$ cat config.mk
export PLATFORM = ihp-sg13g2
export DESIGN_NAME = mux_arbiter4
export DESIGN_NICKNAME = d
export VERILOG_FILES = /design/src/rtl/mux_arbiter4.sv
export SDC_FILE = /design/constraint.sdc
export NUM_CORES = 1
export LEC_CHECK = 0
export BUFFER_PORTS_ARGS = -buffer_cell sg13g2_buf_2
export CAP_MARGIN = 20
export CORE_AREA = 25 25 88 91
export DETAILED_ROUTE_END_ITERATION = 12
export DIE_AREA = 0 0 113 116
export PLACE_DENSITY_LB_ADDON = 0.25
export SLEW_MARGIN = 5
export SYNTH_ARGS = -nofsm -noshare
export SYNTH_HDL_FRONTEND = slang
export SYNTH_SLANG_ARGS = --single-unit
$ cat constraint.sdc
create_clock -name clk -period 1.7 [get_ports clk]
set_input_delay 0.34 -clock clk [delete_from_list [all_inputs] [get_ports clk]]
set_output_delay 0.34 -clock clk [all_outputs]
set_load 0.03 [all_outputs]
$ cat src/rtl/mux_arbiter4.sv
// Four-way round-robin arbiter with a bounded hold time, steering the granted
// requester's data bit onto a shared output.

module mux_arbiter4_lane #(
  parameter int NUM_REQ = 4,
  parameter int IDX     = 0
) (
  input  logic [NUM_REQ-1:0]         req,
  input  logic [$clog2(NUM_REQ)-1:0] last,
  output logic                       win
);
  localparam int IW = $clog2(NUM_REQ);

  logic [IW-1:0] d_self;
  logic [IW-1:0] d_j;

  // Distance from the slot after the last winner; the nearest active request wins.
  always_comb begin
    d_self = IW'(IDX) - last - IW'(1);
    d_j    = '0;
    win    = req[IDX];
    for (int j = 0; j < NUM_REQ; j++) begin
      d_j = IW'(j) - last - IW'(1);
      if (j != IDX && req[j] && d_j < d_self) win = 1'b0;
    end
  end
endmodule

module mux_arbiter4 #(
  parameter int MAX_HOLD = 4
) (
  input  logic       clk,
  input  logic       rst_n,
  input  logic [3:0] req,
  input  logic       i1,
  input  logic       i2,
  input  logic       i3,
  input  logic       i4,
  output logic [3:0] gnt,
  output logic       sel1,
  output logic       sel2,
  output logic       op,
  output logic       busy
);
  localparam int NUM_REQ = 4;
  localparam int IW      = $clog2(NUM_REQ);
  localparam logic [2:0] HOLD_LAST = 3'(MAX_HOLD - 1);

  typedef enum logic {IDLE, GRANT} state_t;

  state_t             state;
  logic [IW-1:0]      last;
  logic [2:0]         hold_cnt;
  logic [IW-1:0]      sel_q;
  logic [NUM_REQ-1:0] win;
  logic [IW-1:0]      win_idx;
  logic [NUM_REQ-1:0] din;
  logic               any_req;
  logic               release_now;

  for (genvar k = 0; k < NUM_REQ; k++) begin : g_lane
    mux_arbiter4_lane #(.NUM_REQ(NUM_REQ), .IDX(k)) u_lane (
      .req  (req),
      .last (last),
      .win  (win[k])
    );
  end

  always_comb begin
    win_idx = '0;
    for (int k = 0; k < NUM_REQ; k++)
      if (win[k]) win_idx = IW'(k);
  end

  assign any_req     = |req;
  // last always names the current owner while in GRANT.
  assign release_now = !req[last] || (hold_cnt == HOLD_LAST);

  always_ff @(posedge clk) begin
    if (!rst_n) begin
      state    <= IDLE;
      gnt      <= '0;
      sel_q    <= '0;
      hold_cnt <= '0;
      last     <= IW'(NUM_REQ - 1);
    end else begin
      case (state)
        IDLE: begin
          if (any_req) begin
            state    <= GRANT;
            gnt      <= win;
            sel_q    <= win_idx;
            last     <= win_idx;
            hold_cnt <= '0;
          end
        end
        GRANT: begin
          if (release_now) begin
            hold_cnt <= '0;
            if (any_req) begin
              gnt   <= win;
              sel_q <= win_idx;
              last  <= win_idx;
            end else begin
              state <= IDLE;
              gnt   <= '0;
              sel_q <= '0;
            end
          end else begin
            hold_cnt <= hold_cnt + 3'd1;
          end
        end
        default: state <= IDLE;
      endcase
    end
  end

  assign sel1 = sel_q[1];
  assign sel2 = sel_q[0];
  assign busy = |gnt;
  assign din  = {i4, i3, i2, i1};
  assign op   = busy & din[sel_q];
endmodule

==> results of run 1 <==
==> where the power goes <==
part | internal, mW | switching [mW]
Sequential | 0.412 | 0.0181
Clock | 0.0353 | 0.0541
Combinational | 0.0828 | 0.0933
Total | 0.530 | 0.166
==> critical path: stages <==
cell and delay (ns):
buf_2 0.09, nor4_1 0.22, nand2b_1 0.15, o21ai_1 0.17
buf_1 0.18, nand3_1 0.10, o21ai_1 0.04
==> sequential cells by signal (all words and copies together), names as in the netlist <==
register	cells
hold_cnt	3
last	2
state	1
gnt	4
sel_q	2
==> cell families (layout without fill, tap and decap cells) <==
logic type / count (synthesis) / in the layout
AO/OA/AOI/OAI: 20 / 20
buffers and inverters: 9 / 31
flip-flops: 12 / 12
multiplexers: 4 / 4
other: 1 / 12
AND/OR/NAND/NOR: 44 / 44
==> layer usage <==
| layer | routed length, microns | vias up | GRT usage [%] | part of all wire (%) |
|---|---|---|---|---|
| Metal5 | 0 | - | 0 | 0 |
| Metal2 | 1440 | 278 | 6.82 | 58 |
| Metal4 | 19 | 0 | 0 | 0.77 |
| Metal1 | - | 377 | - | - |
| Metal3 | 1010 | 8 | 4.09 | 41 |
==> through the flow <==
step	power, mW	cell area, sq um	hold slack, ns
2_1_floorplan	0.567	1450	0.249
3_3_place_gp	0.615	1590	0.272
3_5_place_dp	0.614	1590	0.276
4_1_cts	0.702	1610	0.296
5_1_grt	0.730	1610	0.314
6_report	0.695	1610	0.289
==> path summary, 6_finish.rpt <==
path | start | to | slack, ns
setup / recovery | req[0] | gnt[0]$_SDFFE_PN0P_ | 0.44
hold / removal | hold_cnt[2]$_SDFFE_PN0P_ | hold_cnt[2]$_SDFFE_PN0P_ | 0.29
setup reg to reg | last[0]$_SDFFE_PN1P_ | gnt[0]$_SDFFE_PN0P_ | 0.46
hold reg to reg | hold_cnt[2]$_SDFFE_PN0P_ | hold_cnt[2]$_SDFFE_PN0P_ | 0.29
==> final cells by class <==
cell class | instances | area (sq um)
Inverter | 5 | 27.2
Sequential cell | 12 | 588
Multi-Input combinational cell | 68 | 686
Timing Repair Buffer | 23 | 198
Tie cell | 12 | 87.1
Fill cell | 260 | 2400
Clock buffer | 3 | 27.2
==> layout by cell type (no fill, tap or decap), drive strengths merged <==
master,netlist,layout
a21oi,8,8
a21o,2,2
nor2,10,10
mux2,3,3
nand4,1,1
mux4,1,1
and2,2,2
nor3,4,4
nor2b,6,6
or4,2,2
or2,1,1
dfrbpq,12,12
inv,5,5
nor4,2,2
a22oi,1,1
nand3,1,1
o21ai,7,7
nand2,7,7
a221oi,2,2
tiehi,1,12
nand2b,8,8
buf,4,26
==> impl_metrics.ini, run 1 <==
[synth]
synth-compound-area-share_pct = 15.1
synth_cell_types = 26
syn-cell-area_sq_um = 1370
synth_xor_xnor_area_share_pct = 0
syn_inst = 90
synth.mux.area_fraction_pct = 6.89
synth_seq_cells = 12
synth_simple_gate_area_share_pct = 28.1
synth_largest_area_cell = dfrbpq_1
synth.most_common_cell = dfrbpq_1
yosysWarnings = 1
synth_ff_type = dfrbpq_1
synthTopCellsByArea = dfrbpq_1 (43%), nand2b_1 (5.3%), nor2_1 (5.3%)
synthTopCellsByCount = dfrbpq_1 (12), nor2_1 (10), nand2b_1 (8)
synth-seq-area-share_pct = 42.9
yosysTopAreaCellShare_pct = 42.9
syn_area_per_cell_sq_um = 15.2
synth_comb_area_leader = simple AND/OR/NAND/NOR gates

[grt]
grt-ovfl-total = 0
grt_max_degree = 9
grt_use_total_pct = 2.66
antenna_found_initial = 0
grt_pass1_vias = 652
grt_pass1_wl_mm = 3.85

[cts]
cts-root-buf = buf_2
clk_pin_slew_worst_paths_ns = 0.07
cts_tree = done
clkSinkCount = 12
clock_path_buffers = 2
hold_buffers = 0
clk_latency_ns = 0.17
cts_max_level = 1
ctsResizeCount = 0
post-cts-setup-buffers = 0
cts_buffers = 3

[job]
cap_violations = 0

[floorplanning]
num_tap_cells = 0
rows = 17
coreArea_sq_um = 4010
die_h_microns = 116
ios = 18
dieArea_sq_um = 13100
fp.dieW_microns = 113
start_util_pct = 34.2

[layout]
utilization_pct = 40.2
insertedDiodeCount = 0
finalNonFillerCells = 123
finish.net_count = 135
drive_above_1_share_pct = 17.9
area_growth_pct = 17.7

[sta]
setup_viol = 0
slew_headroom_pct = 87.7
min_period_over_period_pct = 74.0
fin_skew_ns = 0.00659
setup_tns_ns = 0
fin_ws_ns = 0.441
max_slew.worst_pin.slew_ns = 0.309
rsz0062_at_grt = false
hold_viol_final = 0
max_freq_ghz = 0.794
fanout_violations = 0
period_needed_ns = 1.26
slew_violations = 0

[power_and_ir_drop]
irDropWorstVdd_mv = 2.64
p_leak_nw = 155
p_per_area_nw_per_um2 = 431

[placed_design]
hpwl_mm = 2.09
dp.cells = 120
place_ws_ns = 0.274
io_buffer_count = 17
place_congestion = 0.496

[drt]
routed_wl_mm = 2.48
vias = 663
drc_errors = 0
avgViaCountPerCell = 5.39
dr.pass1.iters = 3
antenna_left = 0
wl_per_cell_microns = 20.1
drt_iter0_drc = 33

[outcome]
status = complete, no violations

[setup_path]
worstPathRequired_ns = 1.74
ff2ff_path_depth = 6
critPathMaxFanout = 8
cp-start-kind = input port
arrival_ns = 1.30
worst-setup-path-type = input port to flop
critPathCaptureType = flop

[hold_path]
min_path_type = flop to flop
min_path_cells = 2
(Power assumes the default switching activity.)
==> run 2, diff against run 1 <==
==> constraint.sdc (replaced) <==
create_clock -name clk -period 1.25 [get_ports clk]
set_input_delay 0.25 -clock clk [delete_from_list [all_inputs] [get_ports clk]]
set_output_delay 0.25 -clock clk [all_outputs]
set_load 0.03 [all_outputs]
==> run 2 against run 1 <==
- total power increased by 37%
- sequential share of layout area decreased by 1.0 points
- core utilization increased by 1.1 points
- register-to-register slack got worse by 0.33 ns
- first-iteration DRC count increased by 18%
- hold slack got worse by 0.043 ns
- via count increased by 2.6%
- critical path type is now flop to flop
- largest power group unchanged
==> impl_metrics.ini, run 2 (synthesized netlist as in run 1, its figures left out) <==
[outcome]
status = complete, no violations

[cts]
hold_buffers = 0
cts_tree = done
clk_latency_ns = 0.17
post-cts-setup-buffers = 0
clock_path_buffers = 2
cts_max_level = 1
ctsResizeCount = 0
clk_pin_slew_worst_paths_ns = 0.07
cts_buffers = 3
clkSinkCount = 12
cts-root-buf = buf_2

[drt]
drt_iter0_drc = 39
wl_metal2_mm = 1.51
avgViaCountPerCell = 5.27
drc_errors = 0
vias = 680
routed-wl-metal3_mm = 1.03
wl_per_cell_microns = 19.8
highest_layer = Metal4
routed_wl_mm = 2.55
dr.pass1.iters = 4
antenna_left = 0
wl_metal4_microns = 4

[sta]
hold_ws_ns = 0.246
period_needed_ns = 1.12
setup_tns_ns = 0
max_slew.worst_pin.slew_ns = 0.263
fanout_violations = 0
max_freq_ghz = 0.894
rsz0062_at_grt = false
fin_skew_ns = 0.00367
slew_headroom_pct = 89.5
slew_violations = 0
hold_viol_final = 0
fin_ws_ns = 0.131
min_period_over_period_pct = 89.5
setup_viol = 0

[layout]
top_regs = gnt: 4 flops, hold_cnt: 3 flops
drive_above_1_share_pct = 17.8
utilization_pct = 41.4
finish.net_count = 141
layout_commonest_cell = buf_2
final_cell_area_sq_um = 1660
final_cell_mix = buf_2 (21), dfrbpq_1 (12), tiehi (12), buf_1 (11), nor2_1 (10)
largest_register = gnt
area_growth_pct = 21.1
finalNonFillerCells = 129
largest_reg_flops = 4
insertedDiodeCount = 0

[placed_design]
place_ws_ns = 0.0545
placed_area_sq_um = 1630
hpwl_mm = 2.17
dp.cells = 126
place_congestion = 0.494
io_buffer_count = 17

[floorplanning]
dieArea_sq_um = 13100
coreArea_sq_um = 4010
start_util_pct = 34.2
num_tap_cells = 0
fp.dieW_microns = 113
rows = 17
ios = 18
die_h_microns = 116

[setup_path]
worstPathRequired_ns = 1.29
rr_startpoint = last[0]$_SDFFE_PN1P_
worst-setup-path-type = flop to flop
r2r_end = gnt[0]$_SDFFE_PN0P_
critPathMaxFanout = 6
cp-start-kind = flop
rrSetupSlack_ns = 0.13
critPathCaptureType = flop
ff2ff_path_depth = 6
arrival_ns = 1.16

[power_and_ir_drop]
p_comb_share_pct = 26.4
p_sw_share_pct = 23.9
irDropWorstVdd_mv = 2.38
seq_power_share_pct = 60.7
power.total_mw = 0.955
p_leak_nw = 152
switchingPower_mw = 0.229
p_int_mw = 0.727
p_per_area_nw_per_um2 = 576
power_frac_clock_pct = 12.9

[grt]
grt-ovfl-total = 0
grt_max_degree = 9
grt_use_total_pct = 2.93
grt_pass1_vias = 727
antenna_found_initial = 0
grt_pass1_wl_mm = 4.28

[hold_path]
hold_end = last[1]$_SDFFE_PN1P_
min-delay-start = rst_n
min_path_type = input port to flop
min_path_cells = 2

[job]
cap_violations = 0
## run 2: cell types whose count changed in the layout (fill, tap and decap cells not counted)
cell / change
buf_1: +5
buf_2: +1
## run 2: cell type report
class                      count  area [sq um]
fill                         262          2350
multi-input combinational     68           686
sequential                    12           588
timing repair buffer          29           243
tie                           12          87.1
clock buffer                   3          27.2
inverter                       5          27.2
## run 2: worst max path at each step
stage                                    start                     to  cells past startpoint
after floorplan                         req[3]  sel_q[0]$_SDFFE_PN0P_                      7
after global placement                  req[0]    gnt[0]$_SDFFE_PN0P_                      7
after detailed placement                req[2]    gnt[3]$_SDFFE_PN0P_                      7
after CTS                 last[0]$_SDFFE_PN1P_    gnt[3]$_SDFFE_PN0P_                      6
after global routing      last[0]$_SDFFE_PN1P_    gnt[3]$_SDFFE_PN0P_                      6
final                     last[0]$_SDFFE_PN1P_    gnt[0]$_SDFFE_PN0P_                      6
## run 2: power groups by stage
stage | sequential (mW) | clock, mW | combinational [mW]
floorplan | 0.606 | 0 | 0.164
global placement | 0.590 | 0 | 0.252
detailed placement | 0.591 | 0 | 0.255
CTS | 0.581 | 0.128 | 0.255
global route | 0.583 | 0.144 | 0.280
finish | 0.580 | 0.123 | 0.253
## run 2: per-layer routing
layer | track usage [%] | up-vias
Metal1 | - | 390
Metal2 | 7.17 | 287
Metal5 | 0 | -
Metal4 | 0 | 0
Metal3 | 4.76 | 3
## run 2: critical path, stage by stage, from the launching register on
cell	delay (ns)
dfrbpq_1	0.22
mux2_1	0.14
a22oi_1	0.08
o21ai_1	0.25
buf_2	0.17
nand3_1	0.09
o21ai_1	0.04
==> run 3, diff against run 2 <==
--- a/config.mk
+++ b/config.mk
@@ -7,9 +7,9 @@
 export LEC_CHECK = 0
 export BUFFER_PORTS_ARGS = -buffer_cell sg13g2_buf_2
 export CAP_MARGIN = 20
-export CORE_AREA = 25 25 88 91
+export CORE_AREA = 18 18 81 84
 export DETAILED_ROUTE_END_ITERATION = 12
-export DIE_AREA = 0 0 113 116
+export DIE_AREA = 0 0 99 102
 export PLACE_DENSITY_LB_ADDON = 0.25
 export SLEW_MARGIN = 5
 export SYNTH_ARGS = -nofsm -noshare
==> constraint.sdc (replaced) <==
create_clock -name clk -period 1 [get_ports clk]
set_input_delay 0.2 -clock clk [delete_from_list [all_inputs] [get_ports clk]]
set_output_delay 0.2 -clock clk [all_outputs]
set_load 0.03 [all_outputs]
==> run 3 against run 2 <==
- the flow now finishes with violations (setup timing)
- register-to-register slack got worse by 0.18 ns
- setup slack got worse by 0.18 ns
- combinational power rose by 40%
- first-iteration DRC count fell by 56%
- total power rose by 31%
- clock skew barely moved
- sequential share of layout area fell by 2.0 points
- final cell count rose by 6.2%
- core utilization rose by 2.9 points
- design area rose by 7.1%
- largest cell class unchanged
- largest power group unchanged
==> impl_metrics.ini, run 3 (synthesized netlist as in run 1, its figures left out) <==
[sta]
setup_tns_ns = -0.183
period_needed_ns = 1.05
max_freq_ghz = 0.950
max_slew.worst_pin.slew_ns = 0.196
slew_violations = 0
min_period_over_period_pct = 105
fanout_violations = 0
hold_viol_final = 0
fin_skew_ns = 0.00412
rsz0062_at_grt = true
slew_headroom_pct = 92.2
setup_viol = 7
fin_ws_ns = -0.0528

[layout]
insertedDiodeCount = 0
final_cell_area_sq_um = 1780
drive_above_1_share_pct = 29.2
finish.net_count = 148
area_growth_pct = 29.7
top_regs = gnt: 4 flops, hold_cnt: 3 flops
finalNonFillerCells = 137
final_cell_mix = buf_2 (26), buf_1 (13), tiehi (12), dfrbpq_1 (9)
largest_reg_flops = 4
layout_commonest_cell = buf_2
largest_register = gnt

[floorplanning]
dieArea_sq_um = 10100
rows = 17
coreArea_sq_um = 4010
ios = 18
fp.dieW_microns = 99
start_util_pct = 34.2
die_h_microns = 102
num_tap_cells = 0

[cts]
cts_max_level = 1
clock_path_buffers = 2
clk_pin_slew_worst_paths_ns = 0.07
cts-root-buf = buf_2
cts_buffers = 3
clkSinkCount = 12
clk_latency_ns = 0.17
cts_tree = done
hold_buffers = 0

[drt]
vias = 721
antenna_left = 0
wl_per_cell_microns = 18.6
drt_iter0_drc = 17
dr.pass1.iters = 4
avgViaCountPerCell = 5.26
routed_wl_mm = 2.55
drc_errors = 0

[setup_path]
cp-start-kind = flop
critPathMaxFanout = 3
critPathCaptureType = flop
cp_num_buf_inv = 1
critPathMaxStageDelay_ns = 0.21
worstPathRequired_ns = 1.06
crit_chain = mux2_1, a22oi_1, o21ai_1, buf_1, mux2_2, nor2_2
worst-setup-path-type = flop to flop
critPathTopFamily = multiplexers
arrival_ns = 1.11
cp_slowest_cell = dfrbpq_2

[placed_design]
hpwl_mm = 2.14
dp.cells = 130
place_ws_ns = -0.130
io_buffer_count = 17
place_congestion = 0.451
placed_area_sq_um = 1670

[grt]
grt_pass1_vias = 743
grt_use_total_pct = 3.71
grt-ovfl-total = 0
grt_pass1_wl_mm = 4.19
antenna_found_initial = 0
grt_max_degree = 8

[power_and_ir_drop]
irDropWorstVdd_mv = 4.93
p_per_area_nw_per_um2 = 705
power.total_mw = 1.25
p_leak_nw = 145

[hold_path]
min_path_type = input port to flop

[outcome]
violations = setup timing
status = complete, but fails checks

[job]
cap_violations = 0
## run 3: final timing paths
| kind | slack [ns] | depth (start not counted) | startpoint | endpoint |
|---|---|---|---|---|
| setup / recovery | -0.05 | 6 | last[0]$_SDFFE_PN1P_ | gnt[1]$_SDFFE_PN0P_ |
| hold / removal | 0.21 | 2 | rst_n | last[1]$_SDFFE_PN1P_ |
| setup reg to reg | -0.05 | 6 | last[0]$_SDFFE_PN1P_ | gnt[1]$_SDFFE_PN0P_ |
| hold reg to reg | 0.29 | 2 | hold_cnt[2]$_SDFFE_PN0P_ | hold_cnt[2]$_SDFFE_PN0P_ |
## run 3: timing repair
item,CTS,global route
setup endpoints to repair,9,12
setup buffers,3,0
pin swaps,6,4
resized for setup,4,10
## run 3: area by class of cell
class / count / area [sq um]
Inverter: 5 / 27.2
Timing Repair Buffer: 36 / 310
Multi-Input combinational cell: 68 / 724
Fill cell: 258 / 2230
Clock buffer: 4 / 34.5
Tie cell: 12 / 87.1
Sequential cell: 12 / 593
## run 3: through the flow
| step | hold slack (ns) | utilization [%] |
|---|---|---|
| 3_3_place_gp | 0.264 | 41.6 |
| 2_1_floorplan | 0.249 | - |
| 4_1_cts | 0.199 | 43.2 |
| 3_5_place_dp | 0.265 | 41.6 |
| 5_1_grt | 0.201 | 44.3 |
| 6_report | 0.211 | 44.3 |
## run 3: metal layers
| layer | share of wire (%) | GRT usage [%] | wire length [microns] | up-vias |
|---|---|---|---|---|
| Metal1 | - | - | - | 404 |
| Metal2 | 58 | 9.64 | 1470 | 300 |
| Metal3 | 40 | 5.61 | 1020 | 17 |
| Metal4 | 2.2 | 0 | 55 | 0 |
| Metal5 | 0 | 0 | 0 | - |
## run 3: where the power goes
group	total, mW	internal (mW)	switching (mW)
clock network	0.166	0.0711	0.0947
registers	0.731	0.703	0.0272
logic	0.355	0.175	0.180
total	1.25	0.949	0.302
